===== config.mk =====
export PLATFORM = ihp-sg13g2
export DESIGN_NAME = mem_port_arbiter
export DESIGN_NICKNAME = d
export VERILOG_FILES = /design/src/rtl/riscv_pkg.sv /design/src/rtl/mem_port_arbiter.sv
export SDC_FILE = /design/constraint.sdc
export NUM_CORES = 1
export LEC_CHECK = 0
export BUFFER_PORTS_ARGS = -buffer_cell sg13g2_buf_2
export CORE_ASPECT_RATIO = 0.9
export CORE_MARGIN = 35
export CORE_UTILIZATION = 44
export CTS_CLUSTER_SIZE = 8
export DETAILED_ROUTE_END_ITERATION = 8
export GPL_TIMING_DRIVEN = 0
export PLACE_DENSITY = 0.71
export SLEW_MARGIN = 20
export SYNTH_ARGS = -nofsm -noshare
export SYNTH_HDL_FRONTEND = slang
export SYNTH_SLANG_ARGS = --single-unit

===== constraint.sdc =====
create_clock -name clk -period 3.42 [get_ports clk]
set_input_delay 0.684 -clock clk [delete_from_list [all_inputs] [get_ports clk]]
set_output_delay 0.684 -clock clk [all_outputs]
set_load 0.02 [all_outputs]

===== src/rtl/riscv_pkg.sv =====
// Shared types for the unified-memory port arbiter.
//   arb_state_t : arbiter FSM states
//   BYTEEN_ALL  : full-word byte enable pattern
package riscv_pkg;

    typedef enum logic [2:0] {
        IDLE,
        BUSY_I,
        BUSY_D,
        RESP_I,
        RESP_D
    } arb_state_t;

    localparam logic [3:0] BYTEEN_ALL = 4'hF;

endpackage


===== src/rtl/mem_port_arbiter.sv =====
// Arbitrates one single-ported unified memory between the fetch port (read only)
// and the data port (read/write). Data has priority, except that fetch is forced
// a grant once it has watched STARVE_LIMIT consecutive data grants go by. A stuck
// memory is aborted after TIMEOUT_CYCLES, which sets the sticky Err_o flag.
//
// Ports:
//   clk, rst            clock, synchronous active-high reset
//   IReq_i/IAddr_i      fetch request and address; IAck_o/IRData_o completion
//   DReq_i/DWe_i/...    data request, write enable, address, wdata, byte enables
//   DAck_o/DRData_o     data completion and read data
//   Mem*_o / Mem*_i     memory macro request side and completion side
//   StallF_o/StallM_o   per-port stalls for the hazard unit
//   Err_o               sticky timeout flag
module mem_port_arbiter
    import riscv_pkg::*;
#(
    parameter int unsigned DATA_WIDTH     = 32,
    parameter int unsigned STARVE_LIMIT   = 4,
    parameter int unsigned TIMEOUT_CYCLES = 255
) (
    input  logic                  clk,
    input  logic                  rst,
    input  logic                  IReq_i,
    input  logic [DATA_WIDTH-1:0] IAddr_i,
    output logic                  IAck_o,
    output logic [DATA_WIDTH-1:0] IRData_o,
    input  logic                  DReq_i,
    input  logic                  DWe_i,
    input  logic [DATA_WIDTH-1:0] DAddr_i,
    input  logic [DATA_WIDTH-1:0] DWData_i,
    input  logic [3:0]            DByteEn_i,
    output logic                  DAck_o,
    output logic [DATA_WIDTH-1:0] DRData_o,
    output logic                  MemReq_o,
    output logic                  MemWe_o,
    output logic [DATA_WIDTH-1:0] MemAddr_o,
    output logic [DATA_WIDTH-1:0] MemWData_o,
    output logic [3:0]            MemByteEn_o,
    input  logic [DATA_WIDTH-1:0] MemRData_i,
    input  logic                  MemReady_i,
    output logic                  StallF_o,
    output logic                  StallM_o,
    output logic                  Err_o
);

    localparam int unsigned StarveW  = $clog2(STARVE_LIMIT + 1);
    localparam int unsigned TimeoutW = $clog2(TIMEOUT_CYCLES + 1);
    localparam logic [StarveW-1:0]  StarveMax   = StarveW'(STARVE_LIMIT);
    localparam logic [TimeoutW-1:0] TimeoutLast = TimeoutW'(TIMEOUT_CYCLES - 1);

    arb_state_t          state;
    logic [StarveW-1:0]  starveCnt;
    logic [TimeoutW-1:0] timeoutCnt;
    logic                withdrawn;   // owner dropped its request during BUSY
    logic                forceFetch;

    assign forceFetch = IReq_i && (starveCnt == StarveMax);

    assign StallF_o = IReq_i & ~IAck_o;
    assign StallM_o = DReq_i & ~DAck_o;

    always_ff @(posedge clk) begin
        if (rst) begin
            state       <= IDLE;
            starveCnt   <= '0;
            timeoutCnt  <= '0;
            withdrawn   <= 1'b0;
            MemReq_o    <= 1'b0;
            MemWe_o     <= 1'b0;
            MemAddr_o   <= '0;
            MemWData_o  <= '0;
            MemByteEn_o <= '0;
            IAck_o      <= 1'b0;
            DAck_o      <= 1'b0;
            IRData_o    <= '0;
            DRData_o    <= '0;
            Err_o       <= 1'b0;
        end else begin
            IAck_o <= 1'b0;
            DAck_o <= 1'b0;
            unique case (state)
                IDLE: begin
                    timeoutCnt <= '0;
                    withdrawn  <= 1'b0;
                    if (DReq_i && !forceFetch) begin
                        state       <= BUSY_D;
                        MemReq_o    <= 1'b1;
                        MemWe_o     <= DWe_i;
                        MemAddr_o   <= DAddr_i;
                        MemWData_o  <= DWData_i;
                        MemByteEn_o <= DByteEn_i;
                        // Count only data grants that made fetch wait.
                        if (!IReq_i) begin
                            starveCnt <= '0;
                        end else if (starveCnt != StarveMax) begin
                            starveCnt <= starveCnt + 1'b1;
                        end
                    end else if (IReq_i) begin
                        state       <= BUSY_I;
                        MemReq_o    <= 1'b1;
                        MemWe_o     <= 1'b0;
                        MemAddr_o   <= IAddr_i;
                        MemWData_o  <= '0;
                        MemByteEn_o <= '0;
                        starveCnt   <= '0;
                    end
                end
                BUSY_I: begin
                    if (!IReq_i) withdrawn <= 1'b1;
                    if (MemReady_i) begin
                        MemReq_o <= 1'b0;
                        IRData_o <= MemRData_i;
                        IAck_o   <= IReq_i && !withdrawn;
                        state    <= RESP_I;
                    end else if (timeoutCnt == TimeoutLast) begin
                        MemReq_o <= 1'b0;
                        Err_o    <= 1'b1;
                        IRData_o <= '0;
                        IAck_o   <= IReq_i && !withdrawn;
                        state    <= RESP_I;
                    end else begin
                        timeoutCnt <= timeoutCnt + 1'b1;
                    end
                end
                BUSY_D: begin
                    if (!DReq_i) withdrawn <= 1'b1;
                    if (MemReady_i) begin
                        MemReq_o <= 1'b0;
                        // Write acks leave the last read data visible.
                        if (!MemWe_o) DRData_o <= MemRData_i;
                        DAck_o   <= DReq_i && !withdrawn;
                        state    <= RESP_D;
                    end else if (timeoutCnt == TimeoutLast) begin
                        MemReq_o <= 1'b0;
                        Err_o    <= 1'b1;
                        DRData_o <= '0;
                        DAck_o   <= DReq_i && !withdrawn;
                        state    <= RESP_D;
                    end else begin
                        timeoutCnt <= timeoutCnt + 1'b1;
                    end
                end
                RESP_I, RESP_D: begin
                    state <= IDLE;
                end
                default: begin
                    state <= IDLE;
                end
            endcase
        end
    end

endmodule


==> results.ini, run 1 <==
[grt]
grt_remaining_overflow = 0
grt_util_metal3_pct = 15.4
grt_first_pass_wirelength_mm = 58.9
grtUsagemetal2_pct = 19.2
grt_use_total_pct = 8.59
grt_antenna_before_repair = 0
grt.metal4_usage_pct = 0.0962
first_global_vias = 7767
global_route.peak_usage_layer = Metal2
grt_max_degree = 17

[clock_network]
worstSkewPairLatency_ns = 0.38
cts.sinks = 152
path_clk_slew_ns = 0.03
clk_root_buffer_cell = sg13g2_buf_8
cts_tree = built
holdBufCountCts = 0
cts_post_setup_buffers_inserted = 0
clock_buffer_depth = 3
cts_made_buffers = 49
htree_depth = 5
cts_repair_resize_count = 0

[placement]
io_buffers = 273
detailed_place_hpwl_mm = 34.1
gp_congestion = 0.611

[yosys]
post-synth-top-area-fraction_pct = 53.6
sequential_cell_area_fraction_in_the_yosys_report_pct = 53.6
syn_inst = 855
yosysUniqueCellTypes = 31
yosys_register_bits = 152
netlist.top_cell.by_area = sg13g2_dfrbpq_1
synth_warnings = 1
post_synthesis_average_cell_area_sq_um = 16.2
post_synth_instance_area_sq_mm = 0.0139
synth_area_leaders = sg13g2_dfrbpq_1 54%, sg13g2_mux2_1 8.4%, sg13g2_a21oi_1 7.4%, sg13g2_nand3_1 6.9%, sg13g2_nand2_1 6.0%

[cells_and_area]
final_core_utilization_pct = 64.0
n_antenna_cell = 0
fraction_of_layout_instances_using_a_drive_strength_above_1_pct = 24.7
final_net_count = 1533
layout_overhead_on_the_synthesized_area_pct = 40.3
layout.cells.most_common_list = 287 x sg13g2_buf_2, 152 x sg13g2_dfrbpq_1, 152 x sg13g2_tiehi, 115 x sg13g2_buf_1, 115 x sg13g2_inv_1
mostFrequentLayoutCell = sg13g2_buf_2

[outcome]
violations = fanout limit
outcome = finished with violations

[floorplanning]
design.core.area_sq_mm = 0.0304
start_util_pct = 45.7
n_tap_cell = 0
ioPinCount = 277
die_w_um = 257
die_area_sq_mm = 0.0614
rows = 43
fp.dieH_um = 239

[job]
maxCapViolCount = 0

[power]
ir_drop_mv = 8.64
p_leak_nw = 795
power-per-cell-area_mw_per_mm2 = 291

[sta]
tightestPinTransition_ns = 0.477
timing.setup.tns_ns = 0
fin_crit_sh_pct = 52.5
achievable-frequency_mhz = 557
worst_clock_skew_ns = 0.0189
finalWorstPathRequiredPeriod_ns = 1.80
timing_max_transition_violations_final = 0
max-slew-margin-rel_pct = 81.0
number_of_max_fanout_violations_in_the_final_report = 1
setup_violations = 0
unrepaired_setup_endpoints_after_global_routing = false
hold_viol_final = 0

[routing]
post-route-drc-count = 0
drt_pre_antenna_iters = 4
initialDrtViolationCount = 312
avgRoutedWirePerCell_um = 29.2
via_count = 7308
drt-total-wl_mm = 40.9
drt.antenna.violating_nets = 0
vias_per_cell = 5.22

[critical_path]
critPathLaunchType = primary input
timing.critical_path.required_ns = 2.74
worstPathArrival_ns = 1.11
timing.setup.critical_path_class = in2out
endpoint_kind = output pin
crit_fanout = 7

[hold_path]
min-delay-path-class = reg2reg

[power by group]
part	internal [W]	switching (W)
combinational	0.000367	0.000548
clock	0.00139	0.000615
sequential	0.00267	0.0000715
total	0.00443	0.00123
[worst paths after layout]
kind            startpoint            to  slack [ns]  cells past startpoint
max                 IReq_i      StallF_o        1.62                      4
min              withdrawn        DAck_o        0.27                      1
max reg2reg  timeoutCnt[1]  IRData_o[28]        1.66                      8
min reg2reg      withdrawn        DAck_o        0.27                      1
[synth_stat cells, drive strengths merged]
| library cell | number |
|---|---|
| nand3b | 2 |
| a21o | 1 |
| and2 | 1 |
| inv | 107 |
| nor4 | 9 |
| nand2 | 114 |
| nor3 | 4 |
| or3 | 2 |
| nor2b | 3 |
| nand4 | 2 |
| a22oi | 1 |
| dfrbpq | 152 |
| nand2b | 2 |
| buf | 71 |
| nor2 | 16 |
| or4 | 3 |
| xnor2 | 6 |
| a21oi | 114 |
| a221oi | 1 |
| tiehi | 1 |
| or2 | 1 |
| o21ai | 72 |
| mux2 | 64 |
| and3 | 1 |
| nand3 | 105 |
[registers in the layout, indices dropped and copies added (netlist names), 3 cells and up]
register	cells
IRData_o	32
state	3
starveCnt	3
DRData_o	32
timeoutCnt	8
MemAddr_o	32
MemWData_o	32
MemByteEn_o	4
[layer usage]
| layer | vias to the layer above | wire, um | part of all wire [%] |
|---|---|---|---|
| Metal1 | 3902 | - | - |
| Metal2 | 3306 | 20400 | 50 |
| Metal3 | 98 | 19900 | 49 |
| Metal5 | - | 13 | 0.032 |
| Metal4 | 2 | 614 | 1.5 |
[through the flow]
stage	power (W)	hold WS (ns)	instances	setup WS, ns	area [sq um]
2_1_floorplan	0.00327	0.248	1006	1.72	15000
3_3_place_gp	0.00361	0.262	1279	1.57	17500
3_5_place_dp	0.00368	0.263	1344	1.29	17900
4_1_cts	0.00569	0.258	1401	1.63	19500
5_1_grt	0.00588	0.290	1401	1.52	19500
6_report	0.00566	0.273	1401	1.62	19500
[final cells by class]
| type | instances | area (sq um) |
|---|---|---|
| Fill cell | 1625 | 10900 |
| Inverter | 107 | 582 |
| Tie cell | 152 | 1100 |
| Timing Repair Buffer | 338 | 2950 |
| Sequential cell | 152 | 7450 |
| Clock inverter | 8 | 43.5 |
| Multi-Input combinational cell | 524 | 5220 |
| Buffer | 71 | 637 |
| Clock buffer | 49 | 1500 |
[critical path: stages]
cell and delay [ns]:
sg13g2_buf_1 0.13, sg13g2_inv_1 0.10, sg13g2_nor2_1 0.08, sg13g2_buf_2 0.12
[cells by family after synthesis]
family,count (synthesis),share of synthesized area (%)
mux,64,8.36
buf+inv,178,8.78
xor+xnor,6,0.627
flops,152,53.6
other cells,1,0.0522
compound gates,189,12.5
simple gates,265,16.1
Note: power is estimated with default switching activity, not from simulation.
==> run 2, diff against run 1 <==
==> constraint.sdc (replaced) <==
create_clock -name clk -period 1.75 [get_ports clk]
set_input_delay 0.35 -clock clk [delete_from_list [all_inputs] [get_ports clk]]
set_output_delay 0.35 -clock clk [all_outputs]
set_load 0.02 [all_outputs]
==> results.ini, run 2 (same netlist as run 1, synthesis figures left out) <==
[job]
maxCapViolCount = 0  ; unchanged

[sta]
achievable-frequency_mhz = 616
setup_violations = 0  ; unchanged
setup_ws_ns = 0.128  ; -1.50 ns
fin_crit_sh_pct = 92.7
timing.setup.tns_ns = 0  ; unchanged
hold_viol_final = 0  ; unchanged
finalWorstPathRequiredPeriod_ns = 1.62
fin_worst_hold_slack_ns = 0.143  ; -0.129 ns
timing_max_transition_violations_final = 0  ; unchanged
number_of_max_fanout_violations_in_the_final_report = 1  ; unchanged
max-slew-margin-rel_pct = 81.8  ; +0.82 points
tightestPinTransition_ns = 0.457  ; -0.0205 ns
worst_clock_skew_ns = 0.0213  ; +0.00247 ns

[outcome]
violations = fanout limit
outcome = finished with violations

[grt]
grt_antenna_before_repair = 0  ; unchanged
grt_use_total_pct = 8.59  ; unchanged
grt_remaining_overflow = 0  ; unchanged
grt_first_pass_wirelength_mm = 58.9  ; unchanged
first_global_vias = 7767  ; unchanged
grt_max_degree = 17  ; unchanged

[cells_and_area]
mostFrequentLayoutCell = sg13g2_buf_2
post-route-cell-area_sq_mm = 0.0195  ; +0.24%
final_cells = 1404  ; +0.21%
final_net_count = 1536  ; +0.20%
layout.cells.most_common_list = 292 x sg13g2_buf_2, 152 x sg13g2_dfrbpq_1, 152 x sg13g2_tiehi, 115 x sg13g2_inv_1, 114 x sg13g2_nand2_1
n_antenna_cell = 0  ; unchanged
layout_overhead_on_the_synthesized_area_pct = 40.6
fraction_of_layout_instances_using_a_drive_strength_above_1_pct = 25.1  ; +0.37 points

[routing]
post-route-drc-count = 0  ; unchanged
initialDrtViolationCount = 336  ; +7.7%
drt.antenna.violating_nets = 0  ; unchanged
drt_pre_antenna_iters = 4  ; unchanged
vias_per_cell = 5.20  ; -0.23%
drt-total-wl_mm = 40.9  ; about the same
avgRoutedWirePerCell_um = 29.2  ; -0.19%
via_count = 7307  ; -0.014%

[critical_path]
worstRegToRegCells = 9  ; +1
worstPathArrival_ns = 1.86  ; +0.75 ns
crit_fanout = 8  ; +1
critPathLaunchType = flip-flop
timing.critical_path.required_ns = 1.99  ; -0.75 ns
endpoint_kind = flip-flop
timing.setup.critical_path_class = reg2reg

[hold_path]
worst_hold_path.num_cells = 3  ; +2
min-delay-path-class = in2reg

[clock_network]
path_clk_slew_ns = 0.03  ; about the same
worstSkewPairLatency_ns = 0.38  ; about the same
clock_buffer_depth = 3  ; unchanged
cts_tree = built
holdBufCountCts = 0  ; unchanged
cts_made_buffers = 49  ; unchanged
clk_root_buffer_cell = sg13g2_buf_8
cts.sinks = 152  ; unchanged
htree_depth = 5  ; unchanged

[placement]
detailedPlace.worstSlack_ns = -0.0475  ; -1.34 ns
io_buffers = 273  ; unchanged
post_dp_cell_area_sq_mm = 0.0179  ; unchanged
numPlacedInstances = 1344  ; unchanged
detailed_place_hpwl_mm = 34.1  ; unchanged
gp_congestion = 0.611  ; unchanged

[floorplanning]
rows = 43  ; unchanged
die_w_um = 257  ; unchanged
fp.dieH_um = 239  ; unchanged
n_tap_cell = 0  ; unchanged
ioPinCount = 277  ; unchanged
design.core.area_sq_mm = 0.0304  ; unchanged
start_util_pct = 45.7  ; unchanged
die_area_sq_mm = 0.0614  ; unchanged

[power]
power-per-cell-area_mw_per_mm2 = 567  ; +95%
ir_drop_mv = 16.9  ; +95%
p_leak_nw = 794  ; -0.22%

[run 2: cell types whose count changed in the layout (fill, tap and decap cells not counted)]
| cell | previous run | this run |
|---|---|---|
| sg13g2_buf_1 | 115 | 112 |
| sg13g2_buf_2 | 287 | 292 |
| sg13g2_buf_8 | 38 | 39 |
[run 2: worst max-delay path, cell delays in order (launching register included)]
cell and delay (ns):
sg13g2_dfrbpq_1 0.23, sg13g2_nand4_1 0.22, sg13g2_or4_1 0.24, sg13g2_buf_4 0.09, sg13g2_buf_1 0.16, sg13g2_a21oi_2 0.10
sg13g2_buf_8 0.10, sg13g2_buf_8 0.07, sg13g2_buf_1 0.16, sg13g2_o21ai_1 0.10
[run 2: per-layer routing]
layer | routed length [um] | vias up | track usage, %
Metal5 | 0 | - | 0
Metal4 | 815 | 0 | 0.0962
Metal2 | 20300 | 3275 | 19.2
Metal3 | 19800 | 129 | 15.4
Metal1 | - | 3903 | -
[run 2: final timing paths]
path / endpoint / slack (ns) / from
max: IRData_o[2] / 0.13 / timeoutCnt[1]
min: MemWData_o[25] / 0.14 / DWData_i[25]
max reg2reg: IRData_o[2] / 0.13 / timeoutCnt[1]
min reg2reg: IAck_o / 0.27 / withdrawn
[run 2: layout make-up]
type / count / area, sq um
inverters: 107 / 582
repair buffers: 341 / 3000
plain buffers: 71 / 637
flip-flops and latches: 152 / 7450
clock buffers: 49 / 1500
tie cells: 152 / 1100
fillers: 1621 / 10900
clock inverters: 8 / 43.5
multi-input cells: 524 / 5220
[run 2: power breakdown]
part | total [W] | switching (W) | internal [W]
sequential | 0.00536 | 0.000140 | 0.00522
clock | 0.00393 | 0.00121 | 0.00272
combinational | 0.00179 | 0.00107 | 0.000725
total | 0.0111 | 0.00241 | 0.00866
[run 2: through the flow]
step           power [W]  util, %
2_1_floorplan    0.00638        -
3_3_place_gp     0.00706     57.4
3_5_place_dp     0.00719     59.0
4_1_cts           0.0111     64.0
5_1_grt           0.0115     64.2
6_report          0.0111     64.2
[run 2: timing repair]
item / in CTS / in global routing
setup buffers: 0 / 3
setup endpoints to repair: 0 / 39
resized for setup: 0 / 5
